`config.mk`:
```
export PLATFORM = ihp-sg13g2
export DESIGN_NAME = seg7_display_driver_flat
export DESIGN_NICKNAME = d
export VERILOG_FILES = /design/src/rtl/seg7_display_driver_if.sv /design/src/rtl/seg7_display_driver.sv /design/src/flat_wrapper.sv
export SDC_FILE = /design/constraint.sdc
export NUM_CORES = 1
export LEC_CHECK = 0
export BUFFER_PORTS_ARGS = -buffer_cell sg13g2_buf_2
export CAP_MARGIN = 20
export CORE_UTILIZATION = 47
export DETAILED_ROUTE_END_ITERATION = 16
export GPL_TIMING_DRIVEN = 0
export PLACE_DENSITY_LB_ADDON = 0.12
export RECOVER_POWER = 100
export SETUP_SLACK_MARGIN = 0.1
export SYNTH_ARGS = -nofsm -noshare
export SYNTH_HDL_FRONTEND = slang
export SYNTH_SLANG_ARGS = --single-unit
```
`constraint.sdc`:
```
create_clock -name clk -period 3.23 [get_ports clk]
set_clock_uncertainty 0.2 [all_clocks]
set_input_delay 0.323 -clock clk [delete_from_list [all_inputs] [get_ports clk]]
set_output_delay 0.323 -clock clk [all_outputs]
set_load 0.05 [all_outputs]
```
`src/rtl/seg7_display_driver_if.sv`:
```
// Register-side bus of the 7-segment driver: write strobe, write data and
// the latched value read back by the memory-mapped bridge.
interface seg7_display_driver_if;
   logic        seg_we;
   logic [15:0] seg_wdata;
   logic [15:0] value_q;

   modport master (output seg_we, output seg_wdata, input value_q);
   modport slave  (input seg_we, input seg_wdata, output value_q);
endinterface

```
`src/rtl/seg7_display_driver.sv`:
```
// Four-digit multiplexed hex display driver with anti-ghost blanking and
// optional leading-zero suppression; all outputs registered.
module seg7_display_driver #(
   parameter int DIGIT_PERIOD = 100000,
   parameter int BLANK_CYCLES = 1000,
   parameter int BLANK_LZ     = 0
) (
   input  logic                  clk,
   input  logic                  reset,
   seg7_display_driver_if.slave  seg_bus,
   output logic [6:0]            seg,
   output logic                  dp,
   output logic [3:0]            an
);

   localparam int CNT_W = (DIGIT_PERIOD > 1) ? $clog2(DIGIT_PERIOD) : 1;
   localparam logic [CNT_W-1:0] CNT_LAST  = CNT_W'(DIGIT_PERIOD - 1);
   localparam logic [CNT_W-1:0] CNT_BLANK = CNT_W'(BLANK_CYCLES);

   logic [15:0]      value_q, value_d;
   logic [15:0]      disp_q, disp_d;
   logic [CNT_W-1:0] cnt_q, cnt_d;
   logic [1:0]       idx_q, idx_d;
   logic [6:0]       seg_q, seg_d;
   logic [3:0]       an_q, an_d;

   logic [3:0]       nib [4];
   logic [3:0]       upper_zero;
   logic             wrap;
   logic             lz_blank;

   function automatic logic [6:0] hex_to_seg(input logic [3:0] h);
      case (h)
         4'h0:    hex_to_seg = 7'h40;
         4'h1:    hex_to_seg = 7'h79;
         4'h2:    hex_to_seg = 7'h24;
         4'h3:    hex_to_seg = 7'h30;
         4'h4:    hex_to_seg = 7'h19;
         4'h5:    hex_to_seg = 7'h12;
         4'h6:    hex_to_seg = 7'h02;
         4'h7:    hex_to_seg = 7'h78;
         4'h8:    hex_to_seg = 7'h00;
         4'h9:    hex_to_seg = 7'h10;
         4'hA:    hex_to_seg = 7'h08;
         4'hB:    hex_to_seg = 7'h03;
         4'hC:    hex_to_seg = 7'h46;
         4'hD:    hex_to_seg = 7'h21;
         4'hE:    hex_to_seg = 7'h06;
         default: hex_to_seg = 7'h0E;
      endcase
   endfunction

   // upper_zero[k] is set when nibbles k..3 of the shadow value are all zero.
   generate
      for (genvar gi = 0; gi < 4; gi++) begin : g_nib
         assign nib[gi] = disp_q[4*gi +: 4];
         if (gi == 3) begin : g_top
            assign upper_zero[gi] = (nib[gi] == 4'h0);
         end else begin : g_low
            assign upper_zero[gi] = upper_zero[gi+1] & (nib[gi] == 4'h0);
         end
      end
   endgenerate

   always_comb begin
      value_d  = seg_bus.seg_we ? seg_bus.seg_wdata : value_q;
      wrap     = (cnt_q == CNT_LAST);
      cnt_d    = wrap ? '0 : cnt_q + 1'b1;
      idx_d    = wrap ? idx_q + 2'd1 : idx_q;
      // The shadow only changes between scans so a scan never mixes two values.
      disp_d   = (wrap && idx_q == 2'd3) ? value_q : disp_q;
      lz_blank = (BLANK_LZ != 0) && (idx_q != 2'd0) && upper_zero[idx_q];
      seg_d    = lz_blank ? 7'h7F : hex_to_seg(nib[idx_q]);
      an_d     = 4'b1111;
      if (!lz_blank && cnt_q >= CNT_BLANK) begin
         an_d[idx_q] = 1'b0;
      end
   end

   always_ff @(posedge clk or negedge reset) begin
      if (!reset) begin
         value_q <= '0;
         disp_q  <= '0;
         cnt_q   <= '0;
         idx_q   <= '0;
         seg_q   <= 7'h7F;
         an_q    <= 4'b1111;
      end else begin
         value_q <= value_d;
         disp_q  <= disp_d;
         cnt_q   <= cnt_d;
         idx_q   <= idx_d;
         seg_q   <= seg_d;
         an_q    <= an_d;
      end
   end

   assign seg_bus.value_q = value_q;
   assign seg             = seg_q;
   assign an              = an_q;
   assign dp              = 1'b1;

endmodule

```
`src/flat_wrapper.sv`:
```
// flat-port wrapper written by rule: the top's interface ports become plain ports
module seg7_display_driver_flat 
#(
   parameter int DIGIT_PERIOD = 100000,
   parameter int BLANK_CYCLES = 1000,
   parameter int BLANK_LZ     = 0
)
  (clk, reset, seg, dp, an, seg_bus_seg_we, seg_bus_seg_wdata, seg_bus_value_q);
  seg7_display_driver_if seg_bus_i ();
  input  logic clk;
  input  logic reset;
  output logic [6:0] seg;
  output logic dp;
  output logic [3:0] an;
  input wire logic [$bits(seg_bus_i.seg_we)-1:0] seg_bus_seg_we;
  input wire logic [$bits(seg_bus_i.seg_wdata)-1:0] seg_bus_seg_wdata;
  output wire logic [$bits(seg_bus_i.value_q)-1:0] seg_bus_value_q;
  assign seg_bus_i.seg_we = seg_bus_seg_we;
  assign seg_bus_i.seg_wdata = seg_bus_seg_wdata;
  assign seg_bus_value_q = seg_bus_i.value_q;
  seg7_display_driver #(.DIGIT_PERIOD(DIGIT_PERIOD), .BLANK_CYCLES(BLANK_CYCLES), .BLANK_LZ(BLANK_LZ)) u_core (.clk(clk), .reset(reset), .seg_bus(seg_bus_i), .seg(seg), .dp(dp), .an(an));
endmodule
```
==> results of run 1 <==
==> per-layer routing <==
metal	share of wire (%)	vias up	GRT usage (%)	wire length [um]
Metal5	0	-	0	0
Metal4	0.70	0	0	52
Metal3	45	13	9.54	3380
Metal2	54	755	14.5	4030
Metal1	-	992	-	-
==> metrics by stage <==
stage / hold slack (ns) / utilization (%) / cells / cell area, um2 / total power [W]
2_1_floorplan: 0.0685 / - / 214 / 4990 / 0.00111
3_3_place_gp: 0.0837 / 53.4 / 258 / 5390 / 0.00114
3_5_place_dp: 0.0893 / 54.8 / 277 / 5530 / 0.00114
4_1_cts: 0.100 / 61.4 / 312 / 6190 / 0.00173
5_1_grt: 0.110 / 60.7 / 312 / 6130 / 0.00177
6_report: 0.101 / 60.7 / 312 / 6130 / 0.00172
==> worst paths after layout <==
path | end | slack [ns] | start
min in group asynchronous | u_core.disp_q[9] | 0.26 | reset
min reg2reg | u_core.cnt_q[13] | 0.10 | u_core.cnt_q[13]
max in group asynchronous | u_core.seg_bus.value_q[2] | 2.27 | reset
max | u_core.disp_q[8] | 1.20 | u_core.cnt_q[0]
max reg2reg | u_core.disp_q[8] | 1.20 | u_core.cnt_q[0]
min | u_core.cnt_q[13] | 0.10 | u_core.cnt_q[13]
==> power groups by stage <==
stage                     clock network, W  registers [W]   logic, W
final                             0.000575        0.00105  0.0000925
after global routing              0.000620        0.00105  0.0000982
after CTS                         0.000587        0.00105  0.0000975
after detailed placement                 0        0.00106  0.0000859
after global placement                   0        0.00106  0.0000813
after floorplan                          0        0.00109  0.0000162
==> state kept, by name, indices dropped and copies added, names as in the netlist <==
name,flops
u_core.disp_q,16
u_core.seg_bus.value_q,16
u_core.idx_q,2
u_core.cnt_q,17
u_core.an,4
u_core.seg,7
==> cells in the final DEF (no fill, tap or decap), types with 2 or more instances in the layout <==
cell type	count
mux2_1	28
buf_1	53
nand2_1	7
nand2b_1	2
dfrbpq_1	62
buf_4	2
buf_8	16
and2_1	4
dlygate4sd3_1	16
nor3_1	6
mux2_2	6
a221oi_1	2
nand4_1	4
a22oi_1	5
nor4_1	6
xnor2_1	13
mux4_1	5
buf_2	18
xor2_1	5
nor2_1	10
inv_1	20
nor2b_1	5
nand3_1	7
==> critical path, cell delays in order (launching register included) <==
cell	delay, ns
dfrbpq_1	0.24
nand3_1	0.18
nor4_1	0.42
nand4_1	0.18
buf_1	0.23
buf_16	0.13
buf_1	0.17
mux2_1	0.17
==> layout make-up <==
| class | instances | area [um2] |
|---|---|---|
| tie | 1 | 7.26 |
| inverter | 18 | 98.0 |
| clock inverter | 2 | 10.9 |
| multi-input combinational | 123 | 1710 |
| sequential | 62 | 3040 |
| clock buffer | 17 | 392 |
| timing repair buffer | 79 | 749 |
| fill | 509 | 3970 |
| buffer | 10 | 120 |
==> logic make-up after synthesis <==
| family | synth area share, % |
|---|---|
| AOI/OAI and AO/OA | 2.29 |
| xor gates and xnor gates | 5.23 |
| buffers and inverters | 4.54 |
| DFF | 60.8 |
| muxes | 16.4 |
| other | 0.145 |
| and+or+nand+nor | 10.6 |
==> timing repair <==
item                      4_1_cts  5_1_grt
gates resized for setup         0        0
hold endpoints to repair       16        0
hold buffers                   16        0
setup buffers                   0        0
==> results.cfg, run 1 <==
[detailed_routing]
viasPerCell = 5.64
drt_iter0_drc = 62
ant_nets = 0
finalWirelength_mm = 7.46
route.detailed.drc = 0
vias = 1760
dr.pass1.iters = 4
wire_per_inst_um = 23.9

[sta]
finalSetupTns_ns = 0
setup_ws_ns = 1.20
fin_crit_sh_pct = 63.0
drv_slew = 0
finalSetupViolations = 0
slew_headroom_pct = 82.7
hold_violations = 0
fmax_mhz = 492
tightest_slew_ns = 0.434
rsz0062_at_grt = false
fanout_violations = 1
period_needed_ns = 2.03

[global_route]
grt_pass1_wl_mm = 12.2
grt_antenna_before_repair = 0
grt_pass1_vias = 1923
grt_max_degree = 17
grt_overflow = 0
track_usage_pct = 5.86

[synthesis]
syn_area_mm2 = 0.00499
yosys-top-cells-area = dfrbpq_1 61%, mux2_1 10%, mux4_1 3.8%
ys_seq_elements = 62
ys.flop_type = dfrbpq_1
synth.distinct_cells = 32
yosysTopAreaCellShare_pct = 60.8
yosys_warnings = 1
synth_cells = 214
synth_nets = 233
synthTopCellsByCount = 62 x dfrbpq_1, 28 x mux2_1, 18 x inv_1
ys_seq_area_share_pct = 60.8
post-synth-top-count-cell = dfrbpq_1
syn_avg_cell_area_um2 = 23.3
synth_top_cell_by_area = dfrbpq_1

[clocking]
numCtsBuffers = 17
clock_latency_ns = 0.33
clockRootBuffer = buf_4
clk_pin_slew_worst_paths_ns = 0.03
h-tree-depth = 4
clkSinkCount = 62
cts_tree = built
ctsLongestPathBuffers = 2

[critical_path]
crit_type = reg2reg
crit_required_ns = 3.25
critPathCaptureType = register
reg2reg_depth = 7
cp.arrival_ns = 2.05
start_kind = register
worst-path-max-fanout = 8

[power_and_ir_drop]
p_leak_nw = 290
power_density_mw_per_mm2 = 280
peakVddDrop_mv = 1.75
p_switching_w = 0.000267
netSwitchingFraction_pct = 15.6
comb_power_share_pct = 5.4
power.sequential.fraction_pct = 61.1
clkPwrFrac_pct = 33.5
power.internal_w = 0.00145

[floorplan]
die_w_um = 138
core_mm2 = 0.0101
ios = 47
die_h_um = 138
num_rows = 26
initial_core_util_pct = 49.5
die-area_mm2 = 0.0191
tap_cells = 0

[flow_run]
drv_cap = 0

[place]
dp_slack_ns = 1.47
hpwl_mm = 5.45
port-buffer-count = 44
gp_congestion = 0.502

[run_status]
failed_checks = max-fanout violations
status = finished with violations

[layout]
antennaDiodeCount = 0
area_delta_synth_final_pct = 22.7
layout.nets = 331
layout-drive-gt1-share_pct = 14.4

[worst_hold_path]
hold_class = reg2reg
holdPathStages = 1
No activity file was read; power rests on OpenSTA's default activity.
==> run 2, diff against run 1 <==
Clock period 3.23 ns to 1.6 ns, I/O delays scaled along.
==> run 2 against run 1 <==
The run still ends with max-fanout violations unresolved; sequential cell count unchanged; core utilization is 2.3 points higher; power increased by 100%; clock-buffer cell count did not move.
==> results.cfg, run 2 (synthesis gave the netlist of run 1 again) <==
[sta]
hold_violations = 0
fin_crit_sh_pct = 92.4
setup_ws_ns = 0.121
period_needed_ns = 1.48
fanout_violations = 1
drv_slew = 0
finalSetupViolations = 0
fmax_mhz = 676
rsz0062_at_grt = true
tightest_slew_ns = 0.381
slew_headroom_pct = 84.8

[critical_path]
cp_slowest_cell = mux4_1
cp.arrival_ns = 1.48
crit_family = buffers and inverters
crit_path_cell_trace = buf_1 -> buf_4 -> mux4_1 -> buf_1 -> buf_2 -> nor2b_1 -> a21o_1 -> a22oi_1
critical_path_buf_inv_count = 4
worst-path-max-fanout = 8
start_kind = register
critPathCaptureType = register
cp_common_cell = buf_1
crit_required_ns = 1.60
rr_endpoint = u_core.seg[5]
cp.depth = 8
crit_type = reg2reg
crit-reg2reg-launch = u_core.idx_q[1]
reg2reg_slack_ns = 0.12
cpPeakStageDelay_ns = 0.24
reg2reg_depth = 8

[global_route]
grtUsagemetal2_pct = 14.9
use_metal4_pct = 0
grt_pass1_vias = 1970
grt_max_degree = 17
grt_pass1_wl_mm = 12.5
track_usage_pct = 5.99
grt_antenna_before_repair = 0
grt_use_metal3_pct = 9.71
grt_overflow = 0
top_usage_layer = Metal2

[layout]
final_common_cell = dfrbpq_1
fin_util_pct = 63.0
largest_reg_flops = 17
area_delta_synth_final_pct = 27.4
final_cell_mix = 58 x dfrbpq_1, 55 x buf_1, 28 x mux2_1
reg_top3 = u_core.cnt_q x17, u_core.disp_q x16, u_core.seg_bus.value_q x16
antennaDiodeCount = 0
layout.nets = 347
layout-drive-gt1-share_pct = 17.7
largest_register = u_core.cnt_q
postLayoutCellArea_mm2 = 0.00636

[clocking]
clock_latency_ns = 0.33
h-tree-depth = 4
clkSinkCount = 62
clockRootBuffer = buf_4
clk_pin_slew_worst_paths_ns = 0.03
ctsLongestPathBuffers = 2
cts_tree = built
numCtsBuffers = 17

[power_and_ir_drop]
power_density_mw_per_mm2 = 548
p_leak_nw = 279
peakVddDrop_mv = 3.53

[detailed_routing]
vias = 1837
viasPerCell = 5.60
drt_iter0_drc = 58
finalWirelength_mm = 7.75
dr.pass1.iters = 4
wire_per_inst_um = 23.6
route.detailed.drc = 0
ant_nets = 0

[floorplan]
num_rows = 26
core_mm2 = 0.0101
die_w_um = 138
die-area_mm2 = 0.0191
tap_cells = 0
ios = 47
initial_core_util_pct = 49.5
die_h_um = 138

[place]
hpwl_mm = 5.45
dp_slack_ns = -0.158
gp_congestion = 0.502
port-buffer-count = 44
placed_cell_area_mm2 = 0.00553

[run_status]
failed_checks = max-fanout violations
status = finished with violations

[worst_hold_path]
holdPathStages = 1
min_from = u_core.cnt_q[4]
holdPathEnd = u_core.cnt_q[4]
hold_class = reg2reg

[flow_run]
drv_cap = 0
## run 2: cell types whose count changed in the layout (fill, tap and decap cells not counted), sizes merged
cell | previous run | this run
buf | 90 | 100
dlygate4sd3 | 16 | 22
## run 2: how the worst max path moves through the flow
stage | start | endpoint
2_1_floorplan | u_core.cnt_q[2] | u_core.disp_q[10]
3_3_place_gp | u_core.cnt_q[0] | u_core.disp_q[9]
3_5_place_dp | u_core.cnt_q[0] | u_core.disp_q[12]
4_1_cts | u_core.idx_q[1] | u_core.seg[5]
5_1_grt | u_core.cnt_q[0] | u_core.cnt_q[16]
6_report | u_core.idx_q[1] | u_core.seg[5]
## run 2: final cells by class
type                            instances  area, um2
Fill cell                             499       3740
Clock buffer                           17        392
Buffer                                 10        127
Multi-Input combinational cell        123       1720
Clock inverter                          2       10.9
Timing Repair Buffer                   95        958
Sequential cell                        62       3040
Tie cell                                1       7.26
Inverter                               18       98.0
## run 2: where the power goes
part | switching (W) | internal (W)
sequential | 0.0000186 | 0.00210
combinational | 0.000117 | 0.0000872
clock | 0.000407 | 0.000755
## run 2: metal layers
layer	vias to the layer above	share of wire (%)	routed length, um
Metal5	-	0	0
Metal1	1025	-	-
Metal4	0	1.3	101
Metal2	793	54	4180
Metal3	19	45	3460
## run 2: timing repair
action                                 CTS  global route
setup endpoints to repair               23            22
endpoints found under the hold margin   16             0
gates resized for setup                  8            11
pin swaps                                3             4
hold buffers                            22             0
setup buffers                            3             7
gates cloned                             0             0
## run 2: stage by stage
stage          TNS, ns  cells  hold slack, ns  power, W
5_1_grt              0    328           0.103   0.00359
3_3_place_gp         0    258          0.0837   0.00230
4_1_cts              0    321           0.100   0.00352
3_5_place_dp     -1.39    277          0.0893   0.00231
6_report             0    328          0.0866   0.00348
2_1_floorplan        0    214          0.0570   0.00223
==> run 3, diff against run 2 <==
==> constraint.sdc (replaced) <==
create_clock -name clk -period 1.6 [get_ports clk]
set_clock_uncertainty 0.2 [all_clocks]
set_input_delay 0 -clock clk [delete_from_list [all_inputs] [get_ports clk]]
set_output_delay 0 -clock clk [all_outputs]
set_load 0.05 [all_outputs]
==> run 3 against run 2 <==
Register-to-register slack barely moved; core utilization rose by 1.1 points; global-route usage barely moved; clock power barely moved; maximum frequency fell by 0.18%; hold slack got worse by 0.065 ns; largest power group unchanged; the flow still finishes with violations (max-fanout violations); highest routed layer unchanged; sequential cell count did not move; die area did not move; clock-buffer cell count did not move; routed wire length rose by 1.7%.
==> results.cfg, run 3 (synthesis gave the netlist of run 1 again) <==
[place]
port-buffer-count = 44
placed_cell_area_mm2 = 0.00553
gp_congestion = 0.502
hpwl_mm = 5.45
dp_slack_ns = -0.158

[global_route]
grt_pass1_wl_mm = 12.6
grt_overflow = 0
track_usage_pct = 6.01
grt_pass1_vias = 1984
grt_max_degree = 17
grt_antenna_before_repair = 0

[detailed_routing]
drt_iter0_drc = 57
route.detailed.drc = 0
vias = 1878
wire_per_inst_um = 23.5
viasPerCell = 5.61
finalWirelength_mm = 7.88
dr.pass1.iters = 4
ant_nets = 0

[critical_path]
crit_required_ns = 1.60
cpPeakStageDelay_ns = 0.24
crit-reg2reg-launch = u_core.idx_q[1]
cp_common_cell = buf_1
crit_type = reg2reg
cp.arrival_ns = 1.49
start_kind = register
critPathCaptureType = register
crit_path_start = u_core.idx_q[1]
crit_path_cell_trace = buf_1 -> buf_4 -> mux4_1 -> buf_1 -> buf_2 -> nor2b_1 -> a21o_1 -> a22oi_1
critical_path_buf_inv_count = 4
cp_slowest_cell = mux4_1
worst-path-max-fanout = 8
crit_family = buffers and inverters

[sta]
setup_ws_ns = 0.118
fmax_mhz = 675
finalSetupViolations = 0
fin_crit_sh_pct = 92.6
hold_violations = 0
slew_headroom_pct = 84.8
period_needed_ns = 1.48
tightest_slew_ns = 0.381
rsz0062_at_grt = true
fanout_violations = 1
drv_slew = 0

[clocking]
clockRootBuffer = buf_4
numCtsBuffers = 17
clkSinkCount = 62
clk_pin_slew_worst_paths_ns = 0.03
cts_tree = built
clock_latency_ns = 0.33
ctsLongestPathBuffers = 2
h-tree-depth = 4

[floorplan]
initial_core_util_pct = 49.5
ios = 47
core_mm2 = 0.0101
die_h_um = 138
tap_cells = 0
die-area_mm2 = 0.0191
num_rows = 26
die_w_um = 138

[layout]
final_cell_mix = 58 x dfrbpq_1, 55 x buf_1, 29 x dlygate4sd3_1
layout-drive-gt1-share_pct = 17.3
fin_util_pct = 64.1
area_delta_synth_final_pct = 29.7
reg_top3 = u_core.cnt_q x17, u_core.disp_q x16, u_core.seg_bus.value_q x16
antennaDiodeCount = 0
largest_reg_flops = 17
postLayoutCellArea_mm2 = 0.00647
layout.nets = 354
final_common_cell = dfrbpq_1
largest_register = u_core.cnt_q

[worst_hold_path]
min_from = seg_bus_seg_wdata[11]
hold_class = in2reg

[power_and_ir_drop]
peakVddDrop_mv = 3.53
p_leak_nw = 275
total_power_w = 0.00350
power_density_mw_per_mm2 = 541

[flow_run]
drv_cap = 0

[run_status]
failed_checks = max-fanout violations
status = finished with violations
[run 3: cell types whose count changed in the layout (fill, tap and decap cells not counted), sizes merged]
cell,before,now
dlygate4sd3,22,29
[run 3: final timing paths]
| check | cells past startpoint | slack [ns] | to |
|---|---|---|---|
| worst min register to register | 1 | 0.09 | u_core.cnt_q[4] |
| worst min-delay path | 3 | 0.02 | u_core.seg_bus.value_q[11] |
| worst max register to register | 8 | 0.12 | u_core.seg[5] |
| max in group asynchronous | 5 | 0.62 | u_core.disp_q[3] |
| worst max-delay path | 8 | 0.12 | u_core.seg[5] |
| min in group asynchronous | 4 | 0.29 | u_core.seg_bus.value_q[15] |
[run 3: through the flow]
stage,hold WS [ns],cells,TNS [ns]
3_3_place_gp,-0.0118,258,0
3_5_place_dp,-0.0103,277,-1.39
5_1_grt,0.00541,335,0
4_1_cts,0.00579,324,0
6_report,0.0218,335,0
2_1_floorplan,-0.103,214,0
[run 3: timing repair]
action                                  in CTS  in global routing
pin swaps                                    3                  4
hold buffers                                25                  4
endpoints found under the hold margin       19                  4
setup buffers                                3                  7
gates resized for setup                      8                 11
endpoints found under the setup margin      23                 22
[run 3: report_power, final]
part | internal [W] | total [W] | switching, W
combinational | 0.0000989 | 0.000218 | 0.000119
sequential | 0.00210 | 0.00212 | 0.0000186
clock | 0.000755 | 0.00116 | 0.000408
total | 0.00295 | 0.00350 | 0.000545
[run 3: metal layers]
layer	wire, um	part of all wire [%]	up-vias	global-route usage (%)
Metal1	-	-	1042	-
Metal2	4300	55	811	15.0
Metal3	3470	44	25	9.73
Metal4	115	1.5	0	0
Metal5	0	0	-	0
[run 3: layout make-up]
type	count	area (um2)
clock buffer	17	392
fill	490	3620
inverter	18	98.0
multi-input combinational	123	1720
sequential	62	3040
tie	1	7.26
buffer	10	127
timing repair buffer	102	1070
clock inverter	2	10.9
[run 3: worst reg2reg max path, delay by kind of cell, from the launching register on]
| kind | cells | stage delay, ns |
|---|---|---|
| buf+inv | 4 | 0.45 |
| mux | 1 | 0.24 |
| compound gates | 2 | 0.18 |
| flops | 1 | 0.17 |
| simple gates | 1 | 0.11 |
